===== src/rtl/nand_flash_responder_if.sv =====
// Memory command interface between the NAND flash controller (master) and
// the memory-side responder (slave): command, program-data and read-data streams.
interface nand_flash_responder_if #(
    parameter int AddressWidth = 16,
    parameter int CommandWidth = 3,
    parameter int DataWidth    = 8
);
    logic                    cmd_valid;
    logic [CommandWidth-1:0] cmd;
    logic [AddressWidth-1:0] addr;
    logic                    cmd_ready;
    logic                    wr_valid;
    logic [DataWidth-1:0]    wr_data;
    logic                    wr_ready;
    logic                    rd_valid;
    logic [DataWidth-1:0]    rd_data;
    logic                    rd_ready;
    logic                    busy_n;
    logic                    done;
    logic                    fail;

    modport master (
        output cmd_valid, cmd, addr, wr_valid, wr_data, rd_ready,
        input  cmd_ready, wr_ready, rd_valid, rd_data, busy_n, done, fail
    );

    modport slave (
        input  cmd_valid, cmd, addr, wr_valid, wr_data, rd_ready,
        output cmd_ready, wr_ready, rd_valid, rd_data, busy_n, done, fail
    );
endinterface


===== src/rtl/nand_flash_responder.sv =====
// Memory-side NAND model: erase/program/read on a small page array with
// bit-clearing program semantics and fixed busy latencies.
//
// state      | meaning
// -----------+-----------------------------------------------------------
// IDLE       | cmd_ready high; done/fail pulse here after an operation
// ERASE_BUSY | busy_n low; block set to all-ones on the last cycle
// PROG_LOAD  | wr_ready high; collecting PageSize beats into the buffer
// PROG_BUSY  | busy_n low; page ANDed with the buffer on the last cycle
// READ_BUSY  | busy_n low; array access latency before streaming
// READ_OUT   | rd_valid high; one beat per rd_valid && rd_ready
module nand_flash_responder #(
    parameter int AddressWidth   = 16,
    parameter int CommandWidth   = 3,
    parameter int DataWidth      = 8,
    parameter int PageSize       = 16,
    parameter int NumPages       = 16,
    parameter int PagesPerBlock  = 4,
    parameter int EraseLatency   = 8,
    parameter int ProgramLatency = 4,
    parameter int ReadLatency    = 2
) (
    input logic                  clk,
    input logic                  rst_n,
    nand_flash_responder_if.slave bus
);
    localparam int PageBits = $clog2(NumPages);
    localparam int BeatBits = $clog2(PageSize);
    localparam int LatMax   = (EraseLatency > ProgramLatency)
                              ? ((EraseLatency > ReadLatency) ? EraseLatency : ReadLatency)
                              : ((ProgramLatency > ReadLatency) ? ProgramLatency : ReadLatency);
    localparam int CntWidth = $clog2(LatMax + 1);

    localparam logic [CommandWidth-1:0] CmdErase   = CommandWidth'(0);
    localparam logic [CommandWidth-1:0] CmdProgram = CommandWidth'(1);
    localparam logic [CommandWidth-1:0] CmdRead    = CommandWidth'(2);
    localparam logic [PageBits-1:0]     BlockMask  = ~PageBits'(PagesPerBlock - 1);
    localparam logic [BeatBits-1:0]     LastBeat   = BeatBits'(PageSize - 1);

    typedef enum logic [2:0] {
        IDLE, ERASE_BUSY, PROG_LOAD, PROG_BUSY, READ_BUSY, READ_OUT
    } state_t;

    state_t                state_q;
    logic [PageBits-1:0]   page_q;
    logic [BeatBits-1:0]   beat_q;
    logic [CntWidth-1:0]   lat_q;
    logic                  cmd_ready_q;
    logic                  wr_ready_q;
    logic                  rd_valid_q;
    logic [DataWidth-1:0]  rd_data_q;
    logic                  busy_n_q;
    logic                  done_q;
    logic                  fail_q;

    // Array and page buffer are deliberately not reset.
    logic [DataWidth-1:0]  mem_q      [NumPages*PageSize];
    logic [DataWidth-1:0]  page_buf_q [PageSize];

    logic                  erase_commit;
    logic                  prog_commit;
    logic [PageBits-1:0]   blk_base;
    logic [BeatBits-1:0]   rd_beat_d;
    logic [DataWidth-1:0]  rd_word;
    logic                  unused_addr_bits;

    assign erase_commit     = (state_q == ERASE_BUSY) && (lat_q == '0);
    assign prog_commit      = (state_q == PROG_BUSY) && (lat_q == '0);
    assign blk_base         = page_q & BlockMask;
    assign rd_beat_d        = (state_q == READ_OUT) ? beat_q + 1'b1 : '0;
    assign rd_word          = mem_q[{page_q, rd_beat_d}];
    assign unused_addr_bits = ^bus.addr[AddressWidth-1:PageBits];

    always_ff @(posedge clk or negedge rst_n) begin
        if (!rst_n) begin
            state_q     <= IDLE;
            page_q      <= '0;
            beat_q      <= '0;
            lat_q       <= '0;
            cmd_ready_q <= 1'b1;
            wr_ready_q  <= 1'b0;
            rd_valid_q  <= 1'b0;
            rd_data_q   <= '0;
            busy_n_q    <= 1'b1;
            done_q      <= 1'b0;
            fail_q      <= 1'b0;
        end else begin
            done_q <= 1'b0;
            fail_q <= 1'b0;
            case (state_q)
                IDLE: begin
                    if (bus.cmd_valid && cmd_ready_q) begin
                        page_q <= bus.addr[PageBits-1:0];
                        beat_q <= '0;
                        case (bus.cmd)
                            CmdErase: begin
                                state_q     <= ERASE_BUSY;
                                lat_q       <= CntWidth'(EraseLatency - 1);
                                cmd_ready_q <= 1'b0;
                                busy_n_q    <= 1'b0;
                            end
                            CmdProgram: begin
                                state_q     <= PROG_LOAD;
                                cmd_ready_q <= 1'b0;
                                wr_ready_q  <= 1'b1;
                            end
                            CmdRead: begin
                                state_q     <= READ_BUSY;
                                lat_q       <= CntWidth'(ReadLatency - 1);
                                cmd_ready_q <= 1'b0;
                                busy_n_q    <= 1'b0;
                            end
                            default: fail_q <= 1'b1;
                        endcase
                    end
                end
                ERASE_BUSY, PROG_BUSY: begin
                    if (lat_q == '0) begin
                        state_q     <= IDLE;
                        cmd_ready_q <= 1'b1;
                        busy_n_q    <= 1'b1;
                        done_q      <= 1'b1;
                    end else begin
                        lat_q <= lat_q - 1'b1;
                    end
                end
                PROG_LOAD: begin
                    if (bus.wr_valid) begin
                        beat_q <= beat_q + 1'b1;
                        if (beat_q == LastBeat) begin
                            state_q    <= PROG_BUSY;
                            lat_q      <= CntWidth'(ProgramLatency - 1);
                            wr_ready_q <= 1'b0;
                            busy_n_q   <= 1'b0;
                        end
                    end
                end
                READ_BUSY: begin
                    if (lat_q == '0) begin
                        state_q    <= READ_OUT;
                        beat_q     <= '0;
                        rd_valid_q <= 1'b1;
                        rd_data_q  <= rd_word;
                        busy_n_q   <= 1'b1;
                    end else begin
                        lat_q <= lat_q - 1'b1;
                    end
                end
                READ_OUT: begin
                    if (bus.rd_ready) begin
                        beat_q <= beat_q + 1'b1;
                        if (beat_q == LastBeat) begin
                            state_q     <= IDLE;
                            rd_valid_q  <= 1'b0;
                            cmd_ready_q <= 1'b1;
                            done_q      <= 1'b1;
                        end else begin
                            rd_data_q <= rd_word;
                        end
                    end
                end
                default: begin
                    state_q     <= IDLE;
                    cmd_ready_q <= 1'b1;
                    wr_ready_q  <= 1'b0;
                    rd_valid_q  <= 1'b0;
                    busy_n_q    <= 1'b1;
                end
            endcase
        end
    end

    always_ff @(posedge clk) begin
        if ((state_q == PROG_LOAD) && bus.wr_valid) begin
            page_buf_q[beat_q] <= bus.wr_data;
        end
    end

    // NAND program can only clear bits, so the commit is old & buffer.
    always_ff @(posedge clk) begin
        if (erase_commit) begin
            for (int p = 0; p < PagesPerBlock; p++) begin
                for (int b = 0; b < PageSize; b++) begin
                    mem_q[{blk_base | PageBits'(p), BeatBits'(b)}] <= '1;
                end
            end
        end else if (prog_commit) begin
            for (int b = 0; b < PageSize; b++) begin
                mem_q[{page_q, BeatBits'(b)}] <= mem_q[{page_q, BeatBits'(b)}] & page_buf_q[b];
            end
        end
    end

    assign bus.cmd_ready = cmd_ready_q;
    assign bus.wr_ready  = wr_ready_q;
    assign bus.rd_valid  = rd_valid_q;
    assign bus.rd_data   = rd_data_q;
    assign bus.busy_n    = busy_n_q;
    assign bus.done      = done_q;
    assign bus.fail      = fail_q;
endmodule


===== src/flat_wrapper.sv =====
// flat-port wrapper written by rule: the top's interface ports become plain ports
module nand_flash_responder_flat 
#(
    parameter int AddressWidth   = 16,
    parameter int CommandWidth   = 3,
    parameter int DataWidth      = 8,
    parameter int PageSize       = 16,
    parameter int NumPages       = 16,
    parameter int PagesPerBlock  = 4,
    parameter int EraseLatency   = 8,
    parameter int ProgramLatency = 4,
    parameter int ReadLatency    = 2
)
  (clk, rst_n, bus_cmd_valid, bus_cmd, bus_addr, bus_wr_valid, bus_wr_data, bus_rd_ready, bus_cmd_ready, bus_wr_ready, bus_rd_valid, bus_rd_data, bus_busy_n, bus_done, bus_fail);
  nand_flash_responder_if #(.AddressWidth(AddressWidth), .CommandWidth(CommandWidth), .DataWidth(DataWidth)) bus_i ();
  input logic clk;
  input logic rst_n;
  input wire logic [$bits(bus_i.cmd_valid)-1:0] bus_cmd_valid;
  input wire logic [$bits(bus_i.cmd)-1:0] bus_cmd;
  input wire logic [$bits(bus_i.addr)-1:0] bus_addr;
  input wire logic [$bits(bus_i.wr_valid)-1:0] bus_wr_valid;
  input wire logic [$bits(bus_i.wr_data)-1:0] bus_wr_data;
  input wire logic [$bits(bus_i.rd_ready)-1:0] bus_rd_ready;
  output wire logic [$bits(bus_i.cmd_ready)-1:0] bus_cmd_ready;
  output wire logic [$bits(bus_i.wr_ready)-1:0] bus_wr_ready;
  output wire logic [$bits(bus_i.rd_valid)-1:0] bus_rd_valid;
  output wire logic [$bits(bus_i.rd_data)-1:0] bus_rd_data;
  output wire logic [$bits(bus_i.busy_n)-1:0] bus_busy_n;
  output wire logic [$bits(bus_i.done)-1:0] bus_done;
  output wire logic [$bits(bus_i.fail)-1:0] bus_fail;
  assign bus_i.cmd_valid = bus_cmd_valid;
  assign bus_i.cmd = bus_cmd;
  assign bus_i.addr = bus_addr;
  assign bus_i.wr_valid = bus_wr_valid;
  assign bus_i.wr_data = bus_wr_data;
  assign bus_i.rd_ready = bus_rd_ready;
  assign bus_cmd_ready = bus_i.cmd_ready;
  assign bus_wr_ready = bus_i.wr_ready;
  assign bus_rd_valid = bus_i.rd_valid;
  assign bus_rd_data = bus_i.rd_data;
  assign bus_busy_n = bus_i.busy_n;
  assign bus_done = bus_i.done;
  assign bus_fail = bus_i.fail;
  nand_flash_responder #(.AddressWidth(AddressWidth), .CommandWidth(CommandWidth), .DataWidth(DataWidth), .PageSize(PageSize), .NumPages(NumPages), .PagesPerBlock(PagesPerBlock), .EraseLatency(EraseLatency), .ProgramLatency(ProgramLatency), .ReadLatency(ReadLatency)) u_core (.clk(clk), .rst_n(rst_n), .bus(bus_i));
endmodule

===== config.mk =====
export PLATFORM = ihp-sg13g2
export DESIGN_NAME = nand_flash_responder_flat
export DESIGN_NICKNAME = d
export VERILOG_FILES = /design/src/rtl/nand_flash_responder_if.sv /design/src/rtl/nand_flash_responder.sv /design/src/flat_wrapper.sv
export SDC_FILE = /design/constraint.sdc
export NUM_CORES = 2
export LEC_CHECK = 0
export BUFFER_PORTS_ARGS = -buffer_cell sg13g2_buf_2
export CAP_MARGIN = 20
export CORE_ASPECT_RATIO = 0.9
export CORE_UTILIZATION = 60
export DETAILED_ROUTE_END_ITERATION = 12
export PLACE_DENSITY = 0.83
export SYNTH_ARGS = -nofsm -noshare
export SYNTH_HDL_FRONTEND = slang
export SYNTH_SLANG_ARGS = --single-unit

===== constraint.sdc =====
create_clock -name clk -period 2 [get_ports clk]
set_input_delay 0.2 -clock clk [delete_from_list [all_inputs] [get_ports clk]]
set_output_delay 0.2 -clock clk [all_outputs]
set_load 0.01 [all_outputs]

After elaboration in Yosys (flattened, before gate mapping)
Memories as Yosys holds them, arrays and structs flattened.
Index checks and enable logic that the tools add are counted.
{"block": "word_totals", "mem_bits_rw": 2176, "n_memories": 2, "elab_cells": 203, "input_bits": 32, "register_bits": 29, "output_inout_bits": 14}
{"block": "op_classes", "addsub": 2, "eq_ne": 23, "bitwise_logic": 20, "n_mux": 103, "n_reduce_logical": 42}
{"name": "u_core.mem_q", "depth": 256, "width": 8, "rd": 17, "rd_ports_with_merged_regs": 0, "write_ports": 64, "line": "nand_flash_responder.sv:57", "source": "logic [DataWidth-1:0] mem_q [NumPages*PageSize];"}
{"name": "u_core.page_buf_q", "depth": 16, "width": 8, "rd": 16, "rd_ports_with_merged_regs": 0, "write_ports": 1, "line": "nand_flash_responder.sv:58", "source": "logic [DataWidth-1:0] page_buf_q [PageSize];"}
{"operator": "2-to-1 mux 8 bit", "n": 35}
{"operator": "AND 8 bit", "n": 16}
{"operator": "OR reduction 8 bit", "n": 16}
{"operator": "2-to-1 mux 1 bit", "n": 41}
{"operator": "2-to-1 mux 4 bit", "n": 9}
{"operator": "2-to-1 mux 3 bit", "n": 7}
{"operator": "AND reduction 6 bit", "n": 3}
{"operator": "!= test 2 bit, second input constant", "n": 8}
{"operator": "case mux 4 bit (4 select lines)", "n": 1}
{"operator": "case mux 8 bit (2 select lines)", "n": 1}
{"operator": "case mux 3 bit (5 select lines)", "n": 1}
{"operator": "case mux 4 bit (3 select lines)", "n": 1}
{"operator": "!= test 2 x 1 -> 1 bit, second input constant", "n": 5}
{"operator": "AND reduction 5 bit", "n": 2}
{"operator": "equality test 3 x 2 -> 1 bit, second input constant", "n": 3}
{"operator": "case mux 3 bit (3 select lines)", "n": 1}
{"operator": "case mux 1 bit (4 select lines)", "n": 2}
{"operator": "case mux 4 bit (2 select lines)", "n": 1}
{"operator": "AND reduction 4 bit", "n": 2}
{"operator": "AND reduction 8 bit", "n": 1}
{"operator": "OR reduction 4 bit", "n": 2}
{"operator": "equality test 3 x 1 -> 1 bit, second input constant", "n": 2}
{"operator": "equality test 3 bit, second input constant", "n": 2}
{"operator": "logical NOT 3 bit", "n": 2}
{"operator": "other kinds (16)", "n": 26}

Longest topological paths before layout
{"block": "depth", "word_depth": 7, "mapped_depth": 16, "depth_no_buf": 9}

Worst setup path after synthesis
OpenSTA, ideal clock, no wires.
{"block": "synth_timing", "path_type": "register to register", "startpoint": "reg u_core.beat_q[1]", "endpoint": "reg u_core.rd_data_q[3], in the netlist u_core.bus.rd_data[3]", "arrival_ps": 1655, "required_ps": 1881, "slack_ps": 226, "stages_incl_launch_ff": 15, "path_buffers": 5, "period_less_slack_ps": 1774, "setup_ps": 119, "path_cell_list": "dfrbpq_1 buf_4 buf_8 a21oi_1 buf_4 nor2_1 buf_4 buf_4 mux2_1 a221oi_1 nor4_1 or4_1 nor4_2 nand4_1 a21o_1"}
{"block": "synth_via", "elab_chain_cells": 6, "word_cells_on_any_way": 10, "classes_between": "1 x add/sub; 2 x eq/ne; 5 x mux; 1 x reduce/logical; 1 x memory"}
{"element": "from (decl)", "line": "nand_flash_responder.sv:46", "source": "logic [BeatBits-1:0] beat_q;"}
{"element": "from (signal assigned)", "line": "nand_flash_responder.sv:129", "source": "beat_q <= beat_q + 1'b1;"}
{"element": "from (signal assigned)", "line": "nand_flash_responder.sv:151", "source": "beat_q <= beat_q + 1'b1;"}
{"element": "adder 4 x 1 -> 4 bit", "line": "nand_flash_responder.sv:70", "source": "assign rd_beat_d = (state_q == READ_OUT) ? beat_q + 1'b1 : '0;"}
{"element": "2-to-1 mux 4 bit", "line": "nand_flash_responder.sv:70"}
{"element": "memory read (256 x 8 bit)"}
{"element": "2-to-1 mux 8 bit", "line": "nand_flash_responder.sv:152", "source": "if (beat_q == LastBeat) begin"}
{"element": "2-to-1 mux 8 bit", "line": "nand_flash_responder.sv:150", "source": "if (bus.rd_ready) begin"}
{"element": "case mux 8 bit (2 select lines)", "line": "nand_flash_responder.sv:90", "source": "case (state_q)"}
{"element": "to (signal assigned)", "line": "nand_flash_responder.sv:143", "source": "rd_data_q <= rd_word;"}
{"element": "to (signal assigned)", "line": "nand_flash_responder.sv:158", "source": "rd_data_q <= rd_word;"}
{"element": "to (decl)", "line": "nand_flash_responder.sv:51", "source": "logic [DataWidth-1:0] rd_data_q;"}
Parallel ways exist; a longest one is shown, timed or not. The select of a mux whose other input is x is not followed.
A chain may end at the register's enable or synchronous reset.

Worst setup path after layout
{"block": "layout_timing", "startpoint": "reg u_core.state_q[2]", "endpoint": "reg u_core.rd_data_q[2], in the netlist u_core.bus.rd_data[2]"}
{"block": "layout_via", "elab_chain_cells": 6, "word_cells_on_any_way": 13, "classes_between": "5 x eq/ne; 5 x mux; 2 x reduce/logical; 1 x memory"}
{"element": "from (decl)", "line": "nand_flash_responder.sv:44", "source": "state_t state_q;"}
{"element": "from (signal assigned)", "line": "nand_flash_responder.sv:76", "source": "state_q <= IDLE;"}
{"element": "from (signal assigned)", "line": "nand_flash_responder.sv:97", "source": "state_q <= ERASE_BUSY;"}
{"element": "from (signal assigned)", "line": "nand_flash_responder.sv:103", "source": "state_q <= PROG_LOAD;"}
{"element": "equality test 3 bit", "line": "nand_flash_responder.sv:70, nand_flash_responder.sv:90"}
{"element": "2-to-1 mux 4 bit", "line": "nand_flash_responder.sv:70"}
{"element": "memory read (256 x 8 bit)"}
{"element": "2-to-1 mux 8 bit", "line": "nand_flash_responder.sv:152"}
{"element": "2-to-1 mux 8 bit", "line": "nand_flash_responder.sv:150"}
{"element": "case mux 8 bit (2 select lines)", "line": "nand_flash_responder.sv:90"}
Parallel ways exist; a longest one is shown, timed or not. The select of a mux whose other input is x is not followed.

==> results.py <==
metrics = {
    "outcome": {
        "status": "complete, but fails checks",
        "violations": "DRC, fanout limit, setup timing",
    },
    "worst_setup_path": {
        "r2r_start": "u_core.state_q[2]",
        "crit_path_start": "u_core.state_q[2]",
        "end_kind": "flop",
        "path_cells": "buf_8 -> buf_2 -> nand2b_1 -> nor2_2 -> buf_8 -> buf_1 -> nand2_1 -> buf_4 -> nor4_1 -> o21ai_1 -> a21oi_1 -> nor4_1 -> a21o_1 -> nand3_1",
        "critPathSlowestCell": "nor2_2",
        "slowest_delay_ns": 0.31,
        "crit_path_start_kind": "flop",
        "critical_path.max_fanout": 6,
        "crit_required_ns": 2.35,
        "cp.arrival_ns": 3.07,
        "crit_type": "flop to flop",
    },
    "timing": {
        "finalClockSkew_ns": 0.0195,
        "max_slew_margin_pct": 74.3,
        "setup_viol": 702,
        "drv_fanout": 1,
        "rsz0062_at_grt": "yes",
        "worst_pin_slew_ns": 0.645,
        "max_freq_ghz": 0.368,
        "hold_ws_ns": 0.293,
        "hold_viol_final": 0,
        "setup_ws_ns": -0.715,
        "fin_crit_ns": 2.71,
        "timing.final.crit_share_pct": 136,
        "slew_violations": 0,
    },
    "placement": {
        "post-place-cells": 15500,
        "globalplace.congestion": 0.687,
        "portBuffers": 33,
        "hpwl_mm": 572,
    },
    "floorplan": {
        "num_rows": 151,
        "fp.dieArea_um2": 412000,
        "io_pins": 46,
        "initial_utilization_pct": 60.5,
        "well_tap_count": 0,
        "die_h_um": 611,
        "dieWidth_um": 675,
        "core-area_um2": 365000,
    },
    "synthesis": {
        "ys_ff_latch": 2205,
        "synthFlopType": "dfrbpq_1",
        "netlist_area_um2": 221000,
        "syn_avg_cell_area_um2": 18.6,
        "yosys.area.top_type": "dfrbpq_1",
        "synthTopCellsByArea": "dfrbpq_1, mux4_1, a22oi_1",
        "yosysTopAreaCellShare_pct": 48.9,
        "syn_inst": 11900,
        "ys_seq_area_share_pct": 48.9,
        "yosys_warnings": 1,
        "ys_types": 38,
    },
    "global_routing": {
        "grt_pass1_vias": 122000,
        "antenna_found_initial": 4,
        "grt_use_total_pct": 25.6,
        "grt_pass1_wl_mm": 1170,
        "gr-total-overflow": 0,
        "grt_max_degree": 17,
    },
    "detailed_routing": {
        "drt_iter0_drc": 27000,
        "wl_mm": 927,
        "wl_per_cell_um": 57.8,
        "routed_via_density": 8.85,
        "first_pass_iters": 13,
        "ant_nets": 0,
        "drc": 1,
        "via_count": 142000,
    },
    "pwr": {
        "power.total_mw": 198,
        "p_leak_nw": 8320,
        "peakVddDrop_uv": 18000,
        "p_per_area_nw_per_um2": 705,
    },
    "clock_network": {
        "cts_tree": "done",
        "cts_buffers": 357,
        "cts_max_level": 6,
        "clock_latency_ns": 0.48,
        "max-clock-path-buffers": 4,
        "numClockSinks": 2205,
        "path_clk_slew_ns": 0.03,
        "root_buffer": "buf_16",
    },
    "flow_run": {
        "maxCapViolations": 0,
    },
    "hold_path": {
        "hold_start": "bus_addr[1]",
        "hold_path_class": "primary input to flop",
    },
    "finish": {
        "drive_gt1_share_pct": 15.6,
        "nets": 16000,
        "layout.cells.non_filler": 16000,
        "synthToLayoutAreaGrowth_pct": 26.9,
    },
}
-- registers in the layout, indices dropped and copies added (netlist names) --
register / count
u_core.bus.rd_valid: 1
u_core.bus.done: 1
u_core.lat_q: 4
u_core.beat_q: 4
u_core.bus.wr_ready: 1
u_core.bus.cmd_ready: 1
u_core.page_buf_q: 128
u_core.bus.busy_n: 1
u_core.bus.fail: 1
u_core.state_q: 3
u_core.mem_q: 2048
u_core.bus.rd_data: 8
u_core.page_q: 4
-- metal layers --
metal / up-vias / wire length, um / global-route usage (%)
Metal1: 51300 / - / -
Metal5: - / 47200 / 2.97
Metal3: 22400 / 338000 / 36.6
Metal4: 4527 / 230000 / 12.3
Metal2: 63600 / 311000 / 52.8
-- through the flow --
stage | TNS [ns] | cell area [um^2] | setup slack, ns | utilization, %
5_1_grt | -32.67 | 280000 | -0.636 | 76.8
6_report | -35.10 | 280000 | -0.715 | 76.8
3_5_place_dp | -37.01 | 259000 | -0.623 | 70.9
2_1_floorplan | 0 | 237000 | 0.226 | -
4_1_cts | -3.07 | 278000 | -0.457 | 76.2
3_3_place_gp | -9.25 | 259000 | -0.442 | 70.8
-- worst paths after layout --
check | to | slack [ns] | cells past startpoint
max | u_core.bus.rd_data[2] | -0.71 | 14
min | u_core.page_q[1] | 0.29 | 3
max reg2reg | u_core.bus.rd_data[2] | -0.71 | 14
min reg2reg | u_core.mem_q[71][1] | 0.30 | 2
max in group asynchronous | u_core.page_q[0] | 0.93 | 4
min in group asynchronous | u_core.state_q[0] | 0.63 | 2
-- critical path, delay by kind of cell (launching register included) --
family                 cells  cell delay (ns)
and+or+nand+nor            6             1.14
DFF                        1             0.20
AOI/OAI and AO/OA          3             0.57
buffers and inverters      5             0.67
-- report_power, final --
part           total, mW  internal (mW)  switching [mW]
sequential          92.1           80.5            11.6
clock               45.3           29.2            16.1
combinational       60.3           28.2            32.1
total                198            138            59.8
-- final cells by class --
| type | count | area (um^2) |
|---|---|---|
| tie | 2176 | 15800 |
| timing repair buffer | 3028 | 41400 |
| clock buffer | 402 | 18200 |
| multi-input combinational | 6626 | 88200 |
| sequential | 2205 | 108000 |
| inverter | 1587 | 8640 |
| fill | 11300 | 84600 |
| antenna | 2 | 10.9 |
-- synthesized netlist by cell type, drive strengths merged, types with 276 or more instances --
cell type,count
a21oi,786
a22oi,1687
buf,1470
dfrbpq,2205
inv,1587
mux2,508
mux4,670
nand2,699
nand3,276
nor2,305
nor3,614
o21ai,451
-- kinds of logic (layout without fill, tap and decap cells) --
| family | count (synthesis) | in the layout | synth area share (%) |
|---|---|---|---|
| other | 1 | 2178 | 0.00329 |
| buffers and inverters | 3057 | 5017 | 11.5 |
| muxes | 1178 | 1178 | 15.7 |
| and+or+nand+nor | 2233 | 2233 | 8.63 |
| xor gates and xnor gates | 5 | 5 | 0.0329 |
| AOI/OAI and AO/OA | 3210 | 3210 | 15.2 |
| DFF | 2205 | 2205 | 48.9 |
-- layout by cell type, fill, tap and decap left out, drive strengths merged, types with 77 or more instances in the layout --
| master | n |
|---|---|
| a21oi | 786 |
| inv | 1587 |
| nor4 | 77 |
| a221oi | 252 |
| nor2 | 305 |
| dfrbpq | 2205 |
| mux2 | 508 |
| mux4 | 670 |
| nand3 | 276 |
| buf | 3409 |
| nand2 | 699 |
| tiehi | 2176 |
| nor3 | 614 |
| o21ai | 451 |
| a22oi | 1687 |
-- repair_timing --
action	in CTS	in global routing
gates cloned	0	0
setup endpoints to repair	1733	1642
endpoints found under the hold margin	42	1
pin swaps	68	111
setup buffers	23	64
gates resized for setup	160	276
hold buffers	20	1
Note: power is estimated with default switching activity, not from simulation.
